==> config.mk <==
export PLATFORM = asap7
export DESIGN_NAME = mem_arbiter_flat
export DESIGN_NICKNAME = d
export VERILOG_FILES = /design/src/rtl/mem_arbiter_if.sv /design/src/rtl/mem_arbiter.sv /design/src/flat_wrapper.sv
export SDC_FILE = /design/constraint.sdc
export NUM_CORES = 1
export LEC_CHECK = 0
export BUFFER_PORTS_ARGS = -buffer_cell BUFx4_ASAP7_75t_R
export CAP_MARGIN = 20
export CORE_ASPECT_RATIO = 0.7
export CORE_MARGIN = 1.2
export CORE_UTILIZATION = 45
export CORNER = BC
export CTS_BUF_LIST = BUFx8_ASAP7_75t_R
export DETAILED_ROUTE_END_ITERATION = 8
export PLACE_DENSITY_LB_ADDON = 0.12
export SLEW_MARGIN = 30
export SYNTH_ARGS = -nofsm -noshare
export SYNTH_HDL_FRONTEND = slang
export SYNTH_SLANG_ARGS = --single-unit
==> constraint.sdc <==
# times in ps, capacitances in fF
create_clock -name clk -period 150 [get_ports clk]
set_input_delay 30 -clock clk [delete_from_list [all_inputs] [get_ports clk]]
set_output_delay 30 -clock clk [all_outputs]
set_load 3 [all_outputs]
==> src/rtl/mem_arbiter_if.sv <==
// rtl/mem_arbiter_if.sv - requester and RAM-side bus bundle for mem_arbiter
// slave = arbiter view, master = requesters plus RAM view.
interface mem_arbiter_if #(
   parameter int ADDR_W = 8,
   parameter int DATA_W = 8
);
   logic              cpu_req;
   logic              cpu_we;
   logic [ADDR_W-1:0] cpu_addr;
   logic [DATA_W-1:0] cpu_wdata;
   logic              cpu_gnt;
   logic              cpu_rvalid;
   logic [DATA_W-1:0] cpu_rdata;

   logic              dbg_req;
   logic              dbg_we;
   logic [ADDR_W-1:0] dbg_addr;
   logic [DATA_W-1:0] dbg_wdata;
   logic              dbg_gnt;
   logic              dbg_rvalid;
   logic [DATA_W-1:0] dbg_rdata;

   logic              mem_cs;
   logic              mem_we;
   logic [ADDR_W-1:0] mem_addr;
   logic [DATA_W-1:0] mem_wdata;
   logic [DATA_W-1:0] mem_rdata;

   logic              busy;

   modport slave (
      input  cpu_req, cpu_we, cpu_addr, cpu_wdata,
      output cpu_gnt, cpu_rvalid, cpu_rdata,
      input  dbg_req, dbg_we, dbg_addr, dbg_wdata,
      output dbg_gnt, dbg_rvalid, dbg_rdata,
      output mem_cs, mem_we, mem_addr, mem_wdata,
      input  mem_rdata,
      output busy
   );

   modport master (
      output cpu_req, cpu_we, cpu_addr, cpu_wdata,
      input  cpu_gnt, cpu_rvalid, cpu_rdata,
      output dbg_req, dbg_we, dbg_addr, dbg_wdata,
      input  dbg_gnt, dbg_rvalid, dbg_rdata,
      input  mem_cs, mem_we, mem_addr, mem_wdata,
      output mem_rdata,
      input  busy
   );
endinterface

==> src/rtl/mem_arbiter.sv <==
// rtl/mem_arbiter.sv - CPU/debug single-port RAM arbiter with anti-starvation
// Optional grant/wait counters under MEM_ARB_PERF_EN.
module mem_arbiter #(
   parameter int ADDR_W       = 8,
   parameter int DATA_W       = 8,
   parameter int RD_LATENCY   = 1,
   parameter int STARVE_LIMIT = 4
) (
   input  logic         clk,
   input  logic         rst,
   mem_arbiter_if.slave bus
`ifdef MEM_ARB_PERF_EN
   ,
   output logic [15:0]  cpu_gnt_cnt,
   output logic [15:0]  dbg_gnt_cnt,
   output logic [15:0]  dbg_wait_cnt
`endif
);

   localparam int SC_W = (STARVE_LIMIT > 0) ? $clog2(STARVE_LIMIT + 1) : 1;
   localparam logic [SC_W-1:0] SC_MAX   = SC_W'(STARVE_LIMIT);
   localparam logic [1:0]      LAT_LAST = 2'(RD_LATENCY - 1);

   typedef enum logic [1:0] {
      S_IDLE,
      S_ACCESS,
      S_RDWAIT,
      S_RETURN
   } state_t;

   state_t            state_q, state_d;
   logic [SC_W-1:0]   starve_q, starve_d;
   logic [1:0]        lat_q, lat_d;
   logic              owner_q, owner_d;
   logic              mem_cs_q, mem_cs_d;
   logic              mem_we_q, mem_we_d;
   logic [ADDR_W-1:0] mem_addr_q, mem_addr_d;
   logic [DATA_W-1:0] mem_wdata_q, mem_wdata_d;
   logic              cpu_gnt_q, cpu_gnt_d;
   logic              dbg_gnt_q, dbg_gnt_d;
   logic              cpu_rvalid_q, cpu_rvalid_d;
   logic              dbg_rvalid_q, dbg_rvalid_d;
   logic [DATA_W-1:0] cpu_rdata_q, cpu_rdata_d;
   logic [DATA_W-1:0] dbg_rdata_q, dbg_rdata_d;
   logic              busy_q, busy_d;
   logic              dbg_wins;

`ifdef MEM_ARB_PERF_EN
   logic [15:0] cpu_gnt_cnt_q, cpu_gnt_cnt_d;
   logic [15:0] dbg_gnt_cnt_q, dbg_gnt_cnt_d;
   logic [15:0] dbg_wait_cnt_q, dbg_wait_cnt_d;
`endif

   // The counter saturates, so equality with the limit means "starved".
   assign dbg_wins = bus.dbg_req &&
                     (!bus.cpu_req || ((STARVE_LIMIT != 0) && (starve_q == SC_MAX)));

   always_comb begin
      state_d      = state_q;
      starve_d     = starve_q;
      lat_d        = lat_q;
      owner_d      = owner_q;
      mem_cs_d     = 1'b0;
      mem_we_d     = mem_we_q;
      mem_addr_d   = mem_addr_q;
      mem_wdata_d  = mem_wdata_q;
      cpu_gnt_d    = 1'b0;
      dbg_gnt_d    = 1'b0;
      cpu_rvalid_d = 1'b0;
      dbg_rvalid_d = 1'b0;
      cpu_rdata_d  = cpu_rdata_q;
      dbg_rdata_d  = dbg_rdata_q;

      case (state_q)
         S_IDLE: begin
            if (bus.dbg_req && !dbg_wins)
               starve_d = (starve_q == SC_MAX) ? starve_q : starve_q + SC_W'(1);
            else
               starve_d = '0;
            if (bus.cpu_req || bus.dbg_req) begin
               owner_d     = dbg_wins;
               mem_cs_d    = 1'b1;
               mem_we_d    = dbg_wins ? bus.dbg_we    : bus.cpu_we;
               mem_addr_d  = dbg_wins ? bus.dbg_addr  : bus.cpu_addr;
               mem_wdata_d = dbg_wins ? bus.dbg_wdata : bus.cpu_wdata;
               cpu_gnt_d   = !dbg_wins;
               dbg_gnt_d   = dbg_wins;
               state_d     = S_ACCESS;
            end
         end
         S_ACCESS: begin
            lat_d   = 2'd0;
            state_d = mem_we_q ? S_IDLE : S_RDWAIT;
         end
         S_RDWAIT: begin
            if (lat_q == LAT_LAST) begin
               if (owner_q) begin
                  dbg_rdata_d  = bus.mem_rdata;
                  dbg_rvalid_d = 1'b1;
               end else begin
                  cpu_rdata_d  = bus.mem_rdata;
                  cpu_rvalid_d = 1'b1;
               end
               state_d = S_RETURN;
            end else begin
               lat_d = lat_q + 2'd1;
            end
         end
         S_RETURN: state_d = S_IDLE;
         default:  state_d = S_IDLE;
      endcase

      busy_d = (state_d != S_IDLE);
   end

`ifdef MEM_ARB_PERF_EN
   always_comb begin
      cpu_gnt_cnt_d  = cpu_gnt_cnt_q;
      dbg_gnt_cnt_d  = dbg_gnt_cnt_q;
      dbg_wait_cnt_d = dbg_wait_cnt_q;
      if (cpu_gnt_d && (cpu_gnt_cnt_q != 16'hFFFF))
         cpu_gnt_cnt_d = cpu_gnt_cnt_q + 16'd1;
      if (dbg_gnt_d && (dbg_gnt_cnt_q != 16'hFFFF))
         dbg_gnt_cnt_d = dbg_gnt_cnt_q + 16'd1;
      if (bus.dbg_req && !dbg_gnt_q && (dbg_wait_cnt_q != 16'hFFFF))
         dbg_wait_cnt_d = dbg_wait_cnt_q + 16'd1;
   end

   always_ff @(posedge clk or negedge rst) begin
      if (!rst) begin
         cpu_gnt_cnt_q  <= 16'd0;
         dbg_gnt_cnt_q  <= 16'd0;
         dbg_wait_cnt_q <= 16'd0;
      end else begin
         cpu_gnt_cnt_q  <= cpu_gnt_cnt_d;
         dbg_gnt_cnt_q  <= dbg_gnt_cnt_d;
         dbg_wait_cnt_q <= dbg_wait_cnt_d;
      end
   end

   assign cpu_gnt_cnt  = cpu_gnt_cnt_q;
   assign dbg_gnt_cnt  = dbg_gnt_cnt_q;
   assign dbg_wait_cnt = dbg_wait_cnt_q;
`endif

   always_ff @(posedge clk or negedge rst) begin
      if (!rst) begin
         state_q      <= S_IDLE;
         starve_q     <= '0;
         lat_q        <= 2'd0;
         owner_q      <= 1'b0;
         mem_cs_q     <= 1'b0;
         mem_we_q     <= 1'b0;
         mem_addr_q   <= '0;
         mem_wdata_q  <= '0;
         cpu_gnt_q    <= 1'b0;
         dbg_gnt_q    <= 1'b0;
         cpu_rvalid_q <= 1'b0;
         dbg_rvalid_q <= 1'b0;
         cpu_rdata_q  <= '0;
         dbg_rdata_q  <= '0;
         busy_q       <= 1'b0;
      end else begin
         state_q      <= state_d;
         starve_q     <= starve_d;
         lat_q        <= lat_d;
         owner_q      <= owner_d;
         mem_cs_q     <= mem_cs_d;
         mem_we_q     <= mem_we_d;
         mem_addr_q   <= mem_addr_d;
         mem_wdata_q  <= mem_wdata_d;
         cpu_gnt_q    <= cpu_gnt_d;
         dbg_gnt_q    <= dbg_gnt_d;
         cpu_rvalid_q <= cpu_rvalid_d;
         dbg_rvalid_q <= dbg_rvalid_d;
         cpu_rdata_q  <= cpu_rdata_d;
         dbg_rdata_q  <= dbg_rdata_d;
         busy_q       <= busy_d;
      end
   end

   assign bus.cpu_gnt    = cpu_gnt_q;
   assign bus.cpu_rvalid = cpu_rvalid_q;
   assign bus.cpu_rdata  = cpu_rdata_q;
   assign bus.dbg_gnt    = dbg_gnt_q;
   assign bus.dbg_rvalid = dbg_rvalid_q;
   assign bus.dbg_rdata  = dbg_rdata_q;
   assign bus.mem_cs     = mem_cs_q;
   assign bus.mem_we     = mem_we_q;
   assign bus.mem_addr   = mem_addr_q;
   assign bus.mem_wdata  = mem_wdata_q;
   assign bus.busy       = busy_q;

endmodule
==> src/flat_wrapper.sv <==
// flat-port wrapper written by rule: the top's interface ports become plain ports
module mem_arbiter_flat 
#(
   parameter int ADDR_W       = 8,
   parameter int DATA_W       = 8,
   parameter int RD_LATENCY   = 1,
   parameter int STARVE_LIMIT = 4
)
  (clk, rst, bus_cpu_req, bus_cpu_we, bus_cpu_addr, bus_cpu_wdata, bus_cpu_gnt, bus_cpu_rvalid, bus_cpu_rdata, bus_dbg_req, bus_dbg_we, bus_dbg_addr, bus_dbg_wdata, bus_dbg_gnt, bus_dbg_rvalid, bus_dbg_rdata, bus_mem_cs, bus_mem_we, bus_mem_addr, bus_mem_wdata, bus_mem_rdata, bus_busy);
  mem_arbiter_if #(.ADDR_W(ADDR_W), .DATA_W(DATA_W)) bus_i ();
  input  logic clk;
  input  logic rst;
  input wire logic [$bits(bus_i.cpu_req)-1:0] bus_cpu_req;
  input wire logic [$bits(bus_i.cpu_we)-1:0] bus_cpu_we;
  input wire logic [$bits(bus_i.cpu_addr)-1:0] bus_cpu_addr;
  input wire logic [$bits(bus_i.cpu_wdata)-1:0] bus_cpu_wdata;
  output wire logic [$bits(bus_i.cpu_gnt)-1:0] bus_cpu_gnt;
  output wire logic [$bits(bus_i.cpu_rvalid)-1:0] bus_cpu_rvalid;
  output wire logic [$bits(bus_i.cpu_rdata)-1:0] bus_cpu_rdata;
  input wire logic [$bits(bus_i.dbg_req)-1:0] bus_dbg_req;
  input wire logic [$bits(bus_i.dbg_we)-1:0] bus_dbg_we;
  input wire logic [$bits(bus_i.dbg_addr)-1:0] bus_dbg_addr;
  input wire logic [$bits(bus_i.dbg_wdata)-1:0] bus_dbg_wdata;
  output wire logic [$bits(bus_i.dbg_gnt)-1:0] bus_dbg_gnt;
  output wire logic [$bits(bus_i.dbg_rvalid)-1:0] bus_dbg_rvalid;
  output wire logic [$bits(bus_i.dbg_rdata)-1:0] bus_dbg_rdata;
  output wire logic [$bits(bus_i.mem_cs)-1:0] bus_mem_cs;
  output wire logic [$bits(bus_i.mem_we)-1:0] bus_mem_we;
  output wire logic [$bits(bus_i.mem_addr)-1:0] bus_mem_addr;
  output wire logic [$bits(bus_i.mem_wdata)-1:0] bus_mem_wdata;
  input wire logic [$bits(bus_i.mem_rdata)-1:0] bus_mem_rdata;
  output wire logic [$bits(bus_i.busy)-1:0] bus_busy;
  assign bus_i.cpu_req = bus_cpu_req;
  assign bus_i.cpu_we = bus_cpu_we;
  assign bus_i.cpu_addr = bus_cpu_addr;
  assign bus_i.cpu_wdata = bus_cpu_wdata;
  assign bus_cpu_gnt = bus_i.cpu_gnt;
  assign bus_cpu_rvalid = bus_i.cpu_rvalid;
  assign bus_cpu_rdata = bus_i.cpu_rdata;
  assign bus_i.dbg_req = bus_dbg_req;
  assign bus_i.dbg_we = bus_dbg_we;
  assign bus_i.dbg_addr = bus_dbg_addr;
  assign bus_i.dbg_wdata = bus_dbg_wdata;
  assign bus_dbg_gnt = bus_i.dbg_gnt;
  assign bus_dbg_rvalid = bus_i.dbg_rvalid;
  assign bus_dbg_rdata = bus_i.dbg_rdata;
  assign bus_mem_cs = bus_i.mem_cs;
  assign bus_mem_we = bus_i.mem_we;
  assign bus_mem_addr = bus_i.mem_addr;
  assign bus_mem_wdata = bus_i.mem_wdata;
  assign bus_i.mem_rdata = bus_mem_rdata;
  assign bus_busy = bus_i.busy;
  mem_arbiter #(.ADDR_W(ADDR_W), .DATA_W(DATA_W), .RD_LATENCY(RD_LATENCY), .STARVE_LIMIT(STARVE_LIMIT)) u_core (.clk(clk), .rst(rst), .bus(bus_i));
endmodule
==> results of run 1 <==
==> logic make-up (layout without fill, tap and decap cells) <==
| kind of cell | Yosys count | after routing | synth area share (%) |
|---|---|---|---|
| buffers and inverters | 62 | 170 | 11.2 |
| AO/OA/AOI/OAI | 51 | 51 | 17.7 |
| AND/OR/NAND/NOR | 50 | 52 | 14.5 |
| flip-flops | 47 | 47 | 56.0 |
| other | 1 | 47 | 0.137 |
| XOR/XNOR | 1 | 1 | 0.504 |
==> how the worst min path moves through the flow <==
| stage | end | slack [ps] | cells past startpoint |
|---|---|---|---|
| global placement | u_core.bus.mem_wdata[4] | 48 | 1 |
| finish | u_core.bus.mem_wdata[3] | 2 | 1 |
| CTS | u_core.starve_q[0] | 8 | 1 |
| global route | u_core.bus.mem_wdata[3] | 2 | 1 |
| detailed placement | u_core.starve_q[0] | 48 | 1 |
| floorplan | u_core.bus.busy | 13 | 0 |
==> synth_stat cells <==
cell / n / area share [%]
AND2x2_ASAP7_75t_R: 33 / 9.1
AND2x4_ASAP7_75t_R: 2 / 0.92
AND3x1_ASAP7_75t_R: 5 / 1.4
AND4x1_ASAP7_75t_R: 1 / 0.32
AO21x1_ASAP7_75t_R: 27 / 7.4
AO221x1_ASAP7_75t_R: 15 / 6.9
AO22x1_ASAP7_75t_R: 1 / 0.41
AO32x1_ASAP7_75t_R: 1 / 0.37
BUFx2_ASAP7_75t_R: 2 / 0.46
BUFx6f_ASAP7_75t_R: 7 / 3.2
DFFASRHQNx1_ASAP7_75t_R: 47 / 56
INVx1_ASAP7_75t_R: 50 / 6.9
INVx2_ASAP7_75t_R: 1 / 0.18
INVx3_ASAP7_75t_R: 2 / 0.46
NAND2x1_ASAP7_75t_R: 1 / 0.27
NOR2x1_ASAP7_75t_R: 2 / 0.55
NOR2x2_ASAP7_75t_R: 1 / 0.46
OA211x2_ASAP7_75t_R: 2 / 0.73
OA21x2_ASAP7_75t_R: 2 / 0.64
OA22x2_ASAP7_75t_R: 2 / 0.92
OAI21x1_ASAP7_75t_R: 1 / 0.37
OR2x2_ASAP7_75t_R: 2 / 0.55
OR3x1_ASAP7_75t_R: 1 / 0.27
OR5x1_ASAP7_75t_R: 2 / 0.73
TIEHIx1_ASAP7_75t_R: 1 / 0.14
XNOR2x2_ASAP7_75t_R: 1 / 0.50
==> per-stage QoR <==
stage          cell area, sq um  hold slack [ps]  setup slack (ps)  instances  utilization (%)
2_1_floorplan              34.1             13.1             -15.4        258                -
3_3_place_gp               44.4             47.9             -9.23        399             65.9
3_5_place_dp               44.4             47.9             -11.5        399             65.9
4_1_cts                    46.7             8.16             -7.07        416             69.3
5_1_grt                    47.1             2.00             -11.7        418             69.8
6_report                   47.1             2.14             -7.78        418             69.8
==> timing repair <==
action | in CTS | in global routing
setup buffers | 6 | 1
pin swaps | 23 | 9
hold buffers | 0 | 0
setup endpoints to repair | 35 | 38
cloned | 3 | 1
resized for setup | 9 | 4
==> sequential cells by signal (all words and copies together), names as in the netlist <==
register / count
u_core.bus.mem_wdata: 8
u_core.bus.dbg_gnt: 1
u_core.owner_q: 1
u_core.bus.cpu_rvalid: 1
u_core.state_q: 2
u_core.bus.busy: 1
u_core.bus.cpu_rdata: 8
u_core.bus.dbg_rvalid: 1
u_core.bus.cpu_gnt: 1
u_core.lat_q: 2
u_core.starve_q: 3
u_core.bus.mem_cs: 1
u_core.bus.mem_we: 1
u_core.bus.dbg_rdata: 8
u_core.bus.mem_addr: 8
==> layer usage <==
| layer | GRT usage (%) | vias to the layer above |
|---|---|---|
| M7 | 0 | - |
| M6 | 0 | 0 |
| M5 | 3.52 | 2 |
| M4 | 5.60 | 66 |
| M3 | 13.3 | 204 |
| M2 | 16.3 | 1340 |
| M1 | - | 939 |
==> layout make-up <==
type,instances,share of cell area [%]
clock inverter,2,0.372
tie,47,4.37
timing repair inverter,1,0.186
clock buffer,6,2.23
sequential,47,37.8
inverter,53,5.48
tap,50,3.10
multi-input combinational,104,23.2
timing repair buffer,108,23.3
==> power by group through the flow <==
stage                     logic (mW)  registers (mW)  clock network, mW
after CTS                       1.57           0.826              0.358
final                           1.58           0.825              0.352
after global placement          1.46           0.840                  0
after global routing            1.65           0.836              0.372
after detailed placement        1.47           0.844                  0
after floorplan                 1.03           0.822                  0
==> worst register-to-register path, stage by stage (launching register included) <==
cell	delay [ps]
DFFASRHQNx1_ASAP7_75t_R	54
INVx4_ASAP7_75t_R	8
OR5x1_ASAP7_75t_R	38
BUFx6f_ASAP7_75t_R	21
AND2x2_ASAP7_75t_R	17
AO21x1_ASAP7_75t_R	16
==> impl_metrics.prom, run 1 <==
# TYPE chip_impl_metric gauge
chip_impl_metric{name="setup_total_negative_slack",unit="ps"} -185
chip_impl_info{name="critical_path.cell_chain",value="INVx4, OR5x1, BUFx6f, AND2x2, AO21x1"} 1
chip_impl_metric{name="detailroute.via_count",unit=""} 2551
chip_impl_info{name="crit_path_top_delay_cell",value="DFFASRHQNx1_ASAP7_75t_R"} 1
chip_impl_metric{name="area.sequential",unit="sq um"} 17.8
chip_impl_metric{name="globalRouteTotalUtil",unit="%"} 7.77
chip_impl_metric{name="cp_slowest_stage_delay",unit="ps"} 54
chip_impl_metric{name="power_density",unit="mW/mm^2"} 58600
chip_impl_info{name="run_status",value="finished with violations"} 1
chip_impl_metric{name="die-width",unit="um"} 12.5
chip_impl_metric{name="maximum_number_of_pins_on_one_net_before_global_route_repair",unit=""} 48
chip_impl_metric{name="sequentialPowerShare",unit="%"} 29.9
chip_impl_metric{name="r2r_slack",unit="ps"} -8
chip_impl_metric{name="multi_input_area",unit="sq um"} 10.9
chip_impl_metric{name="route.detailed.drc",unit=""} 0
chip_impl_info{name="critPathKind",value="reg -> reg"} 1
chip_impl_metric{name="globalRoute.totalOverflow",unit=""} 0
chip_impl_info{name="mostFrequentLayoutCells",value="84 x BUFx4_ASAP7_75t_R, 48 x INVx1_ASAP7_75t_R, 47 x DFFASRHQNx1_ASAP7_75t_R, 47 x TIEHIx1_ASAP7_75t_R, 30 x AND2x2_ASAP7_75t_R"} 1
chip_impl_metric{name="cellInternalPower",unit="mW"} 1.82
chip_impl_info{name="r2r-start",value="u_core.state_q[0]"} 1
chip_impl_metric{name="post_dr_wirelength_cell",unit="um"} 1.74
chip_impl_metric{name="coreArea",unit="sq um"} 67.4
chip_impl_metric{name="numClockSinks",unit=""} 47
chip_impl_info{name="cts_tree",value="built"} 1
chip_impl_metric{name="fin_skew",unit="ps"} 2.04
chip_impl_metric{name="wl_m2",unit="um"} 248
chip_impl_metric{name="max-clock-path-buffers",unit=""} 2
chip_impl_metric{name="path_depth",unit=""} 5
chip_impl_metric{name="tightest_slew",unit="ps"} 103
chip_impl_metric{name="area_growth_syn_to_layout",unit="%"} 47.9
chip_impl_metric{name="die_h",unit="um"} 9.44
chip_impl_metric{name="drive_above_1_share",unit="%"} 46.2
chip_impl_metric{name="insertion_delay",unit="ps"} 37
chip_impl_metric{name="route.antenna.remaining_nets",unit=""} 0
chip_impl_metric{name="fillers",unit=""} 361
chip_impl_metric{name="final_hold_viol_count",unit=""} 0
chip_impl_metric{name="maxSlewViolCount",unit=""} 0
chip_impl_metric{name="antenna_cells_inserted",unit=""} 0
chip_impl_metric{name="crit_fanout",unit=""} 6
chip_impl_info{name="clockRootBuffer",value="BUFx8_ASAP7_75t_R"} 1
chip_impl_info{name="setup.worst_path.start",value="u_core.state_q[0]"} 1
chip_impl_metric{name="firstDrtPassIters",unit=""} 3
chip_impl_metric{name="yosys_register_bits",unit=""} 47
chip_impl_metric{name="power",unit="mW"} 2.76
chip_impl_info{name="critPathLaunchType",value="register"} 1
chip_impl_metric{name="power.switching",unit="mW"} 0.945
chip_impl_metric{name="yosysWarnings",unit=""} 1
chip_impl_metric{name="fmaxAchievable",unit="GHz"} 6.34
chip_impl_metric{name="wl_m3",unit="um"} 306
chip_impl_metric{name="io-pin-count",unit=""} 85
chip_impl_metric{name="clock_power_share",unit="%"} 12.8
chip_impl_metric{name="mean_instance_size_in_the_synthesized_netlist",unit="sq um"} 0.150
chip_impl_metric{name="cp.arrival",unit="ps"} 191
chip_impl_metric{name="setup_viol",unit=""} 36
chip_impl_metric{name="htree_levels",unit=""} 2
chip_impl_metric{name="place_hpwl",unit="um"} 543
chip_impl_metric{name="final.setup.worst_slack",unit="ps"} -7.78
chip_impl_info{name="r2r-end",value="u_core.bus.cpu_rdata[5]"} 1
chip_impl_metric{name="route.detailed.vias_per_inst",unit=""} 6.10
chip_impl_info{name="critical-path-top-delay-family",value="flip-flops"} 1
chip_impl_metric{name="vdd_ir_drop_max",unit="uV"} 16000
chip_impl_info{name="rsz0062_at_grt",value="true"} 1
chip_impl_metric{name="initial_utilization",unit="%"} 47.2
chip_impl_info{name="critical_path.endpoint_type",value="register"} 1
chip_impl_metric{name="clk_transition_reported_paths",unit="ps"} 14
chip_impl_metric{name="share_comb_of_total_power",unit="%"} 57.3
chip_impl_metric{name="crit_required",unit="ps"} 183
chip_impl_metric{name="relSlewSlack",unit="%"} 67.8
chip_impl_metric{name="synthesis.instances",unit=""} 212
chip_impl_metric{name="worstRegToRegCells",unit=""} 5
chip_impl_metric{name="power_leakage",unit="nW"} 24.8
chip_impl_metric{name="numPortBuffers",unit=""} 84
chip_impl_metric{name="finish.net_count",unit=""} 413
chip_impl_metric{name="post-route-min-period",unit="ps"} 158
chip_impl_metric{name="drt_total_wl",unit="um"} 726
chip_impl_info{name="setup.worst_path.end",value="u_core.bus.cpu_rdata[5]"} 1
chip_impl_metric{name="synthesis.area",unit="sq um"} 31.8
chip_impl_metric{name="yosysSeqAreaShare",unit="%"} 56.0
chip_impl_info{name="violated_checks",value="negative setup slack"} 1
chip_impl_info{name="layout_commonest_cell",value="BUFx4_ASAP7_75t_R"} 1
chip_impl_metric{name="timing.critical_path.buf_inv",unit=""} 2
chip_impl_metric{name="grt_pass1_wl",unit="um"} 1140
chip_impl_metric{name="total_of_max_cap_violations",unit=""} 0
chip_impl_metric{name="cts_inserted_buffers",unit=""} 5
chip_impl_metric{name="gp_congestion",unit=""} 0.547
chip_impl_metric{name="fp_rows",unit=""} 25
chip_impl_metric{name="design.die.area",unit="sq um"} 118
chip_impl_metric{name="m4_length",unit="um"} 116
chip_impl_metric{name="synth.distinct_cells",unit=""} 26
chip_impl_metric{name="grt_pass1_vias",unit=""} 2393
chip_impl_metric{name="switching_power_share_of_the_total",unit="%"} 34.2
chip_impl_metric{name="first_iter_violations",unit=""} 47
chip_impl_info{name="hp-class",value="in -> async"} 1
chip_impl_metric{name="min_period_over_period",unit="%"} 105
Note: power is estimated with default switching activity, not from simulation.
==> run 2: changes to the inputs <==
CTS_BUF_LIST = default   (was BUFx8_ASAP7_75t_R)
SLEW_MARGIN = 0   (was 30)
==> run 2 against run 1 <==
Effect of this change: the run still ends with negative setup slack unresolved; power shrank 1.0%; register-to-register slack lost 4 ps; final area grew 2.9%; critical path depth is the same; via count is essentially flat; wire length shrank 1.1%; flip-flop and latch count is the same; combinational power grew 5%; die area is the same; count of clock-buffer cells in the layout is the same; cell count grew 4.5%; first-iteration DRC count grew 11%; critical path type unchanged; critical endpoint is now u_core.bus.mem_wdata[4]; largest cell class unchanged.
==> impl_metrics.prom, run 2 (same netlist as run 1, synthesis figures left out) <==
# TYPE chip_impl_metric gauge
chip_impl_metric{name="power",unit="mW"} 2.73
chip_impl_metric{name="io-pin-count",unit=""} 85
chip_impl_metric{name="tightest_slew",unit="ps"} 114
chip_impl_metric{name="numClockSinks",unit=""} 47
chip_impl_metric{name="grt_pass1_wl",unit="um"} 1110
chip_impl_info{name="critical_path.endpoint_type",value="register"} 1
chip_impl_info{name="mostFrequentLayoutCells",value="51 x BUFx4_ASAP7_75t_R, 47 x DFFASRHQNx1_ASAP7_75t_R, 47 x TIEHIx1_ASAP7_75t_R"} 1
chip_impl_metric{name="place_hpwl",unit="um"} 543
chip_impl_metric{name="area_growth_syn_to_layout",unit="%"} 52.2
chip_impl_metric{name="area.sequential",unit="sq um"} 17.8
chip_impl_metric{name="globalRouteTotalUtil",unit="%"} 7.53
chip_impl_metric{name="clk_transition_reported_paths",unit="ps"} 33
chip_impl_info{name="clockRootBuffer",value="BUFx2_ASAP7_75t_R"} 1
chip_impl_metric{name="post-route-min-period",unit="ps"} 161
chip_impl_metric{name="multi_input_area",unit="sq um"} 10.7
chip_impl_metric{name="final.setup.worst_slack",unit="ps"} -11.3
chip_impl_info{name="critPathLaunchType",value="register"} 1
chip_impl_metric{name="htree_levels",unit=""} 2
chip_impl_metric{name="setup_viol",unit=""} 37
chip_impl_metric{name="drive_above_1_share",unit="%"} 49.4
chip_impl_metric{name="m4_length",unit="um"} 103
chip_impl_metric{name="place_worst_setup_slack",unit="ps"} -11.5
chip_impl_metric{name="wl_m3",unit="um"} 304
chip_impl_metric{name="grt_pass1_vias",unit=""} 2349
chip_impl_metric{name="drt_total_wl",unit="um"} 718
chip_impl_metric{name="total_of_max_cap_violations",unit=""} 0
chip_impl_metric{name="cp.arrival",unit="ps"} 189
chip_impl_metric{name="post_dr_wirelength_cell",unit="um"} 1.64
chip_impl_metric{name="power_leakage",unit="nW"} 25.6
chip_impl_metric{name="crit_required",unit="ps"} 178
chip_impl_metric{name="fillers",unit=""} 378
chip_impl_metric{name="route.detailed.drc",unit=""} 0
chip_impl_metric{name="numPortBuffers",unit=""} 84
chip_impl_metric{name="crit_fanout",unit=""} 11
chip_impl_metric{name="whs",unit="ps"} 3.57
chip_impl_info{name="crit_path_top_delay_cell",value="DFFASRHQNx1_ASAP7_75t_R"} 1
chip_impl_metric{name="firstDrtPassIters",unit=""} 4
chip_impl_metric{name="fin_skew",unit="ps"} 4.39
chip_impl_metric{name="finish.instance_area",unit="sq um"} 48.5
chip_impl_metric{name="route.detailed.vias_per_inst",unit=""} 5.83
chip_impl_metric{name="coreArea",unit="sq um"} 67.4
chip_impl_metric{name="route.antenna.remaining_nets",unit=""} 0
chip_impl_metric{name="insertion_delay",unit="ps"} 41
chip_impl_metric{name="initial_utilization",unit="%"} 47.2
chip_impl_metric{name="final_hold_viol_count",unit=""} 0
chip_impl_metric{name="antenna_cells_inserted",unit=""} 0
chip_impl_info{name="rsz0062_at_grt",value="true"} 1
chip_impl_metric{name="cts_inserted_buffers",unit=""} 5
chip_impl_metric{name="max-clock-path-buffers",unit=""} 2
chip_impl_info{name="maxUsedRoutingLayer",value="M5"} 1
chip_impl_info{name="violated_checks",value="negative setup slack"} 1
chip_impl_metric{name="maxSlewViolCount",unit=""} 0
chip_impl_metric{name="finish.net_count",unit=""} 432
chip_impl_metric{name="r2r_slack",unit="ps"} -11
chip_impl_metric{name="gp_congestion",unit=""} 0.547
chip_impl_metric{name="design.die.area",unit="sq um"} 118
chip_impl_metric{name="wl_m2",unit="um"} 254
chip_impl_info{name="layout_commonest_cell",value="BUFx4_ASAP7_75t_R"} 1
chip_impl_metric{name="place_inst",unit=""} 399
chip_impl_metric{name="detailroute.via_count",unit=""} 2549
chip_impl_info{name="hp-class",value="in -> reg"} 1
chip_impl_metric{name="min_period_over_period",unit="%"} 108
chip_impl_metric{name="place_area",unit="sq um"} 44.4
chip_impl_metric{name="first_iter_violations",unit=""} 52
chip_impl_metric{name="die_h",unit="um"} 9.44
chip_impl_metric{name="finalNonFillerCells",unit=""} 437
chip_impl_metric{name="fmaxAchievable",unit="GHz"} 6.20
chip_impl_info{name="cts_tree",value="built"} 1
chip_impl_info{name="critical_path.cell_chain",value="AND2x4, OAI21x1, BUFx6f, AO21x1, OA22x2"} 1
chip_impl_metric{name="power_density",unit="mW/mm^2"} 56400
chip_impl_metric{name="globalRoute.totalOverflow",unit=""} 0
chip_impl_metric{name="fp_rows",unit=""} 25
chip_impl_metric{name="maximum_number_of_pins_on_one_net_before_global_route_repair",unit=""} 48
chip_impl_info{name="critPathKind",value="reg -> reg"} 1
chip_impl_metric{name="die-width",unit="um"} 12.5
chip_impl_metric{name="cp_slowest_stage_delay",unit="ps"} 60
chip_impl_metric{name="relSlewSlack",unit="%"} 64.5
chip_impl_metric{name="vdd_ir_drop_max",unit="uV"} 18400
chip_impl_info{name="run_status",value="finished with violations"} 1
run 2: layout make-up:
class	instances	area share (%)
Inverter	53	5.39
Timing Repair inverter	1	0.181
Sequential cell	47	36.8
Tie cell	47	4.24
Timing Repair Buffer	129	26.9
Clock inverter	2	0.361
Multi-Input combinational cell	102	22.0
Clock buffer	6	1.11
Tap cell	50	3.01
run 2: routing by layer:
metal / up-vias / global-route usage [%]
M3: 183 / 12.6
M2: 1328 / 16.3
M4: 63 / 4.98
M1: 975 / -
M7: - / 0
M6: 0 / 0
M5: 0 / 3.70
run 2: worst max-delay path: cells and delay by family (launching register included):
family | cells | cell delay, ps
compound gates | 3 | 42
buf+inv | 1 | 21
simple gates | 1 | 23
flops | 1 | 60
run 2: worst paths after layout:
path                            cells after the start                    start                 endpoint
worst min-delay path                                2         bus_mem_rdata[3]  u_core.bus.dbg_rdata[3]
worst max register to register                      5        u_core.state_q[1]  u_core.bus.mem_wdata[4]
worst max-delay path                                5        u_core.state_q[1]  u_core.bus.mem_wdata[4]
max in group asynchronous                           2                      rst  u_core.bus.cpu_rdata[1]
worst min register to register                      2  u_core.bus.mem_wdata[4]  u_core.bus.mem_wdata[4]
min in group asynchronous                           2                      rst  u_core.bus.mem_wdata[4]
run 2: power breakdown:
group	switching [mW]	internal (mW)	leakage, nW
registers	0.0866	0.742	5.29
logic	0.728	0.935	19.8
clock network	0.157	0.0855	0.500
total	0.971	1.76	25.6
run 2: metrics by stage:
stage	TNS (ps)	utilization, %
global route	-449	71.9
detailed placement	-232	65.9
global placement	-168	65.9
CTS	-225	68.0
floorplan	-176	-
finish	-267	71.9
run 2: repair_timing:
action / in CTS / in global routing
setup buffers: 3 / 13
endpoints found under the hold margin: 4 / 13
resized for setup: 9 / 39
gates cloned: 2 / 0
endpoints found under the setup margin: 38 / 72
hold buffers: 1 / 12
pin swaps: 16 / 7
==> run 3: changes to the inputs <==
CORE_UTILIZATION = 30   (was 45)
CTS_BUF_LIST = BUFx8_ASAP7_75t_R   (was default)
==> run 3 against run 2 <==
Effect of this change: the flow still finishes with violations (negative setup slack); critical path depth increased by 1; setup slack improved by 1.7 ps; die area increased by 38%; critical path type unchanged; combinational power is 3% lower; clock power is 55% higher; highest routed layer unchanged; first-iteration DRC count grew 21%; power up 2.6%; sequential share of layout area up 0.43 points; fmax grew 1.1%.
==> impl_metrics.prom, run 3 (same netlist as run 1, synthesis figures left out) <==
# TYPE chip_impl_metric gauge
chip_impl_info{name="run_status",value="finished with violations"} 1
chip_impl_info{name="violated_checks",value="negative setup slack"} 1
chip_impl_metric{name="vdd_ir_drop_max",unit="uV"} 9420
chip_impl_metric{name="die_h",unit="um"} 11.0
chip_impl_metric{name="design.die.area",unit="sq um"} 162
chip_impl_metric{name="place_hpwl",unit="um"} 577
chip_impl_metric{name="die-width",unit="um"} 14.7
chip_impl_metric{name="tightest_slew",unit="ps"} 89.7
chip_impl_metric{name="relSlewSlack",unit="%"} 72.0
chip_impl_metric{name="cts_inserted_buffers",unit=""} 5
chip_impl_metric{name="maximum_number_of_pins_on_one_net_before_global_route_repair",unit=""} 48
chip_impl_info{name="crit_path_top_delay_cell",value="DFFASRHQNx1_ASAP7_75t_R"} 1
chip_impl_metric{name="numPortBuffers",unit=""} 84
chip_impl_metric{name="maxSlewViolCount",unit=""} 0
chip_impl_metric{name="cts.hold.buffers_added",unit=""} 0
chip_impl_metric{name="m4_length",unit="um"} 93
chip_impl_metric{name="numClockSinks",unit=""} 47
chip_impl_metric{name="insertion_delay",unit="ps"} 37
chip_impl_metric{name="route.detailed.drc",unit=""} 0
chip_impl_metric{name="coreArea",unit="sq um"} 103
chip_impl_metric{name="fp_rows",unit=""} 31
chip_impl_metric{name="post-route-min-period",unit="ps"} 160
chip_impl_metric{name="setup_total_negative_slack",unit="ps"} -211
chip_impl_metric{name="whs",unit="ps"} 5.38
chip_impl_metric{name="r2r_slack",unit="ps"} -10
chip_impl_metric{name="globalRouteTotalUtil",unit="%"} 6.00
chip_impl_metric{name="cp_slowest_stage_delay",unit="ps"} 48
chip_impl_metric{name="wl_m3",unit="um"} 296
chip_impl_metric{name="final_hold_viol_count",unit=""} 0
chip_impl_metric{name="min_period_over_period",unit="%"} 106
chip_impl_metric{name="final.setup.worst_slack",unit="ps"} -9.55
chip_impl_info{name="mostFrequentLayoutCells",value="84 x BUFx4_ASAP7_75t_R, 49 x INVx1_ASAP7_75t_R, 47 x DFFASRHQNx1_ASAP7_75t_R, 47 x TIEHIx1_ASAP7_75t_R, 28 x AND2x2_ASAP7_75t_R"} 1
chip_impl_metric{name="globalRoute.totalOverflow",unit=""} 0
chip_impl_metric{name="route.antenna.remaining_nets",unit=""} 0
chip_impl_metric{name="first_iter_violations",unit=""} 63
chip_impl_metric{name="grt_pass1_wl",unit="um"} 1220
chip_impl_metric{name="post_dr_wirelength_cell",unit="um"} 1.77
chip_impl_metric{name="firstDrtPassIters",unit=""} 2
chip_impl_metric{name="fin_skew",unit="ps"} 1.90
chip_impl_metric{name="area_growth_syn_to_layout",unit="%"} 50.5
chip_impl_metric{name="cp.arrival",unit="ps"} 183
chip_impl_metric{name="finish.instance_area",unit="sq um"} 47.9
chip_impl_info{name="layout_commonest_cell",value="BUFx4_ASAP7_75t_R"} 1
chip_impl_metric{name="setup_viol",unit=""} 35
chip_impl_metric{name="antenna_cells_inserted",unit=""} 0
chip_impl_info{name="cts_tree",value="built"} 1
chip_impl_metric{name="clk_transition_reported_paths",unit="ps"} 13
chip_impl_metric{name="detailroute.via_count",unit=""} 2486
chip_impl_metric{name="crit_required",unit="ps"} 174
chip_impl_metric{name="total_of_max_cap_violations",unit=""} 0
chip_impl_metric{name="wl_m2",unit="um"} 324
chip_impl_metric{name="power",unit="mW"} 2.80
chip_impl_metric{name="crit_fanout",unit=""} 9
chip_impl_metric{name="initial_utilization",unit="%"} 31.0
chip_impl_metric{name="place_area",unit="sq um"} 44.9
chip_impl_info{name="critical_path.cell_chain",value="BUFx3, INVx4, OR5x1, BUFx6f, INVx6, OA21x2"} 1
chip_impl_info{name="critical-path-top-delay-family",value="buffers and inverters"} 1
chip_impl_metric{name="route.detailed.vias_per_inst",unit=""} 5.75
chip_impl_metric{name="drive_above_1_share",unit="%"} 46.2
chip_impl_info{name="clockRootBuffer",value="BUFx8_ASAP7_75t_R"} 1
chip_impl_metric{name="io-pin-count",unit=""} 85
chip_impl_metric{name="max-clock-path-buffers",unit=""} 2
chip_impl_info{name="critical_path.endpoint_type",value="register"} 1
chip_impl_info{name="hp-class",value="in -> async"} 1
chip_impl_metric{name="power_leakage",unit="nW"} 25.5
chip_impl_metric{name="drt_total_wl",unit="um"} 765
chip_impl_metric{name="finish.net_count",unit=""} 415
chip_impl_metric{name="power_density",unit="mW/mm^2"} 58500
chip_impl_metric{name="fmaxAchievable",unit="GHz"} 6.27
chip_impl_metric{name="post-route-util",unit="%"} 46.7
chip_impl_metric{name="timing.critical_path.buf_inv",unit=""} 4
chip_impl_info{name="critPathKind",value="reg -> reg"} 1
chip_impl_info{name="critPathLaunchType",value="register"} 1
chip_impl_metric{name="gp_congestion",unit=""} 0.557
chip_impl_info{name="rsz0062_at_grt",value="true"} 1
chip_impl_metric{name="htree_levels",unit=""} 2
chip_impl_metric{name="grt_pass1_vias",unit=""} 2445
chip_impl_info{name="maxUsedRoutingLayer",value="M5"} 1
-- run 3: cell count changes in the layout (fill, tap and decap cells not counted), sizes merged --
cell,delta
AND2,+1
BUF,-18
INV,-1
NOR2,+1
-- run 3: layer usage --
| layer | vias to the layer above | global-route usage [%] |
|---|---|---|
| M3 | 155 | 9.54 |
| M4 | 62 | 3.95 |
| M1 | 943 | - |
| M5 | 0 | 2.74 |
| M6 | 0 | 0 |
| M7 | - | 0 |
| M2 | 1326 | 13.8 |
-- run 3: final cells by class --
type	instances	area, sq um
Timing Repair inverter	1	0.0875
Tie cell	47	2.06
Tap cell	62	1.81
Inverter	53	2.57
Multi-Input combinational cell	104	11.0
Clock inverter	1	0.0875
Fill cell	579	54.7
Sequential cell	47	17.8
Clock buffer	7	1.22
Timing Repair Buffer	110	11.2
-- run 3: worst paths after layout --
| path | from | to | cells past startpoint |
|---|---|---|---|
| setup reg to reg | u_core.state_q[0] | u_core.bus.dbg_rdata[5] | 6 |
| hold / removal | rst | u_core.bus.mem_wdata[4] | 1 |
| min in group clk | bus_mem_rdata[4] | u_core.bus.cpu_rdata[4] | 2 |
| max in group asynchronous | rst | u_core.bus.dbg_gnt | 1 |
| hold reg to reg | u_core.bus.dbg_rdata[5] | u_core.bus.dbg_rdata[5] | 2 |
| setup / recovery | u_core.state_q[0] | u_core.bus.dbg_rdata[5] | 6 |
-- run 3: per-stage QoR --
stage	cells	setup WS, ps
6_report	432	-9.55
3_5_place_dp	413	-12.3
3_3_place_gp	413	-11.3
2_1_floorplan	258	-15.4
4_1_cts	429	-12.1
5_1_grt	432	-14.1
-- run 3: where the power goes --
| part | switching [mW] | internal, mW |
|---|---|---|
| sequential | 0.0729 | 0.746 |
| combinational | 0.712 | 0.898 |
| clock | 0.161 | 0.215 |
-- run 3: what timing repair did --
| action | CTS | global route |
|---|---|---|
| resized for setup | 8 | 8 |
| endpoints found under the setup margin | 33 | 39 |
| setup buffers | 4 | 2 |
| hold endpoints to repair | 0 | 0 |
| pin swaps | 15 | 21 |
| gates cloned | 4 | 1 |
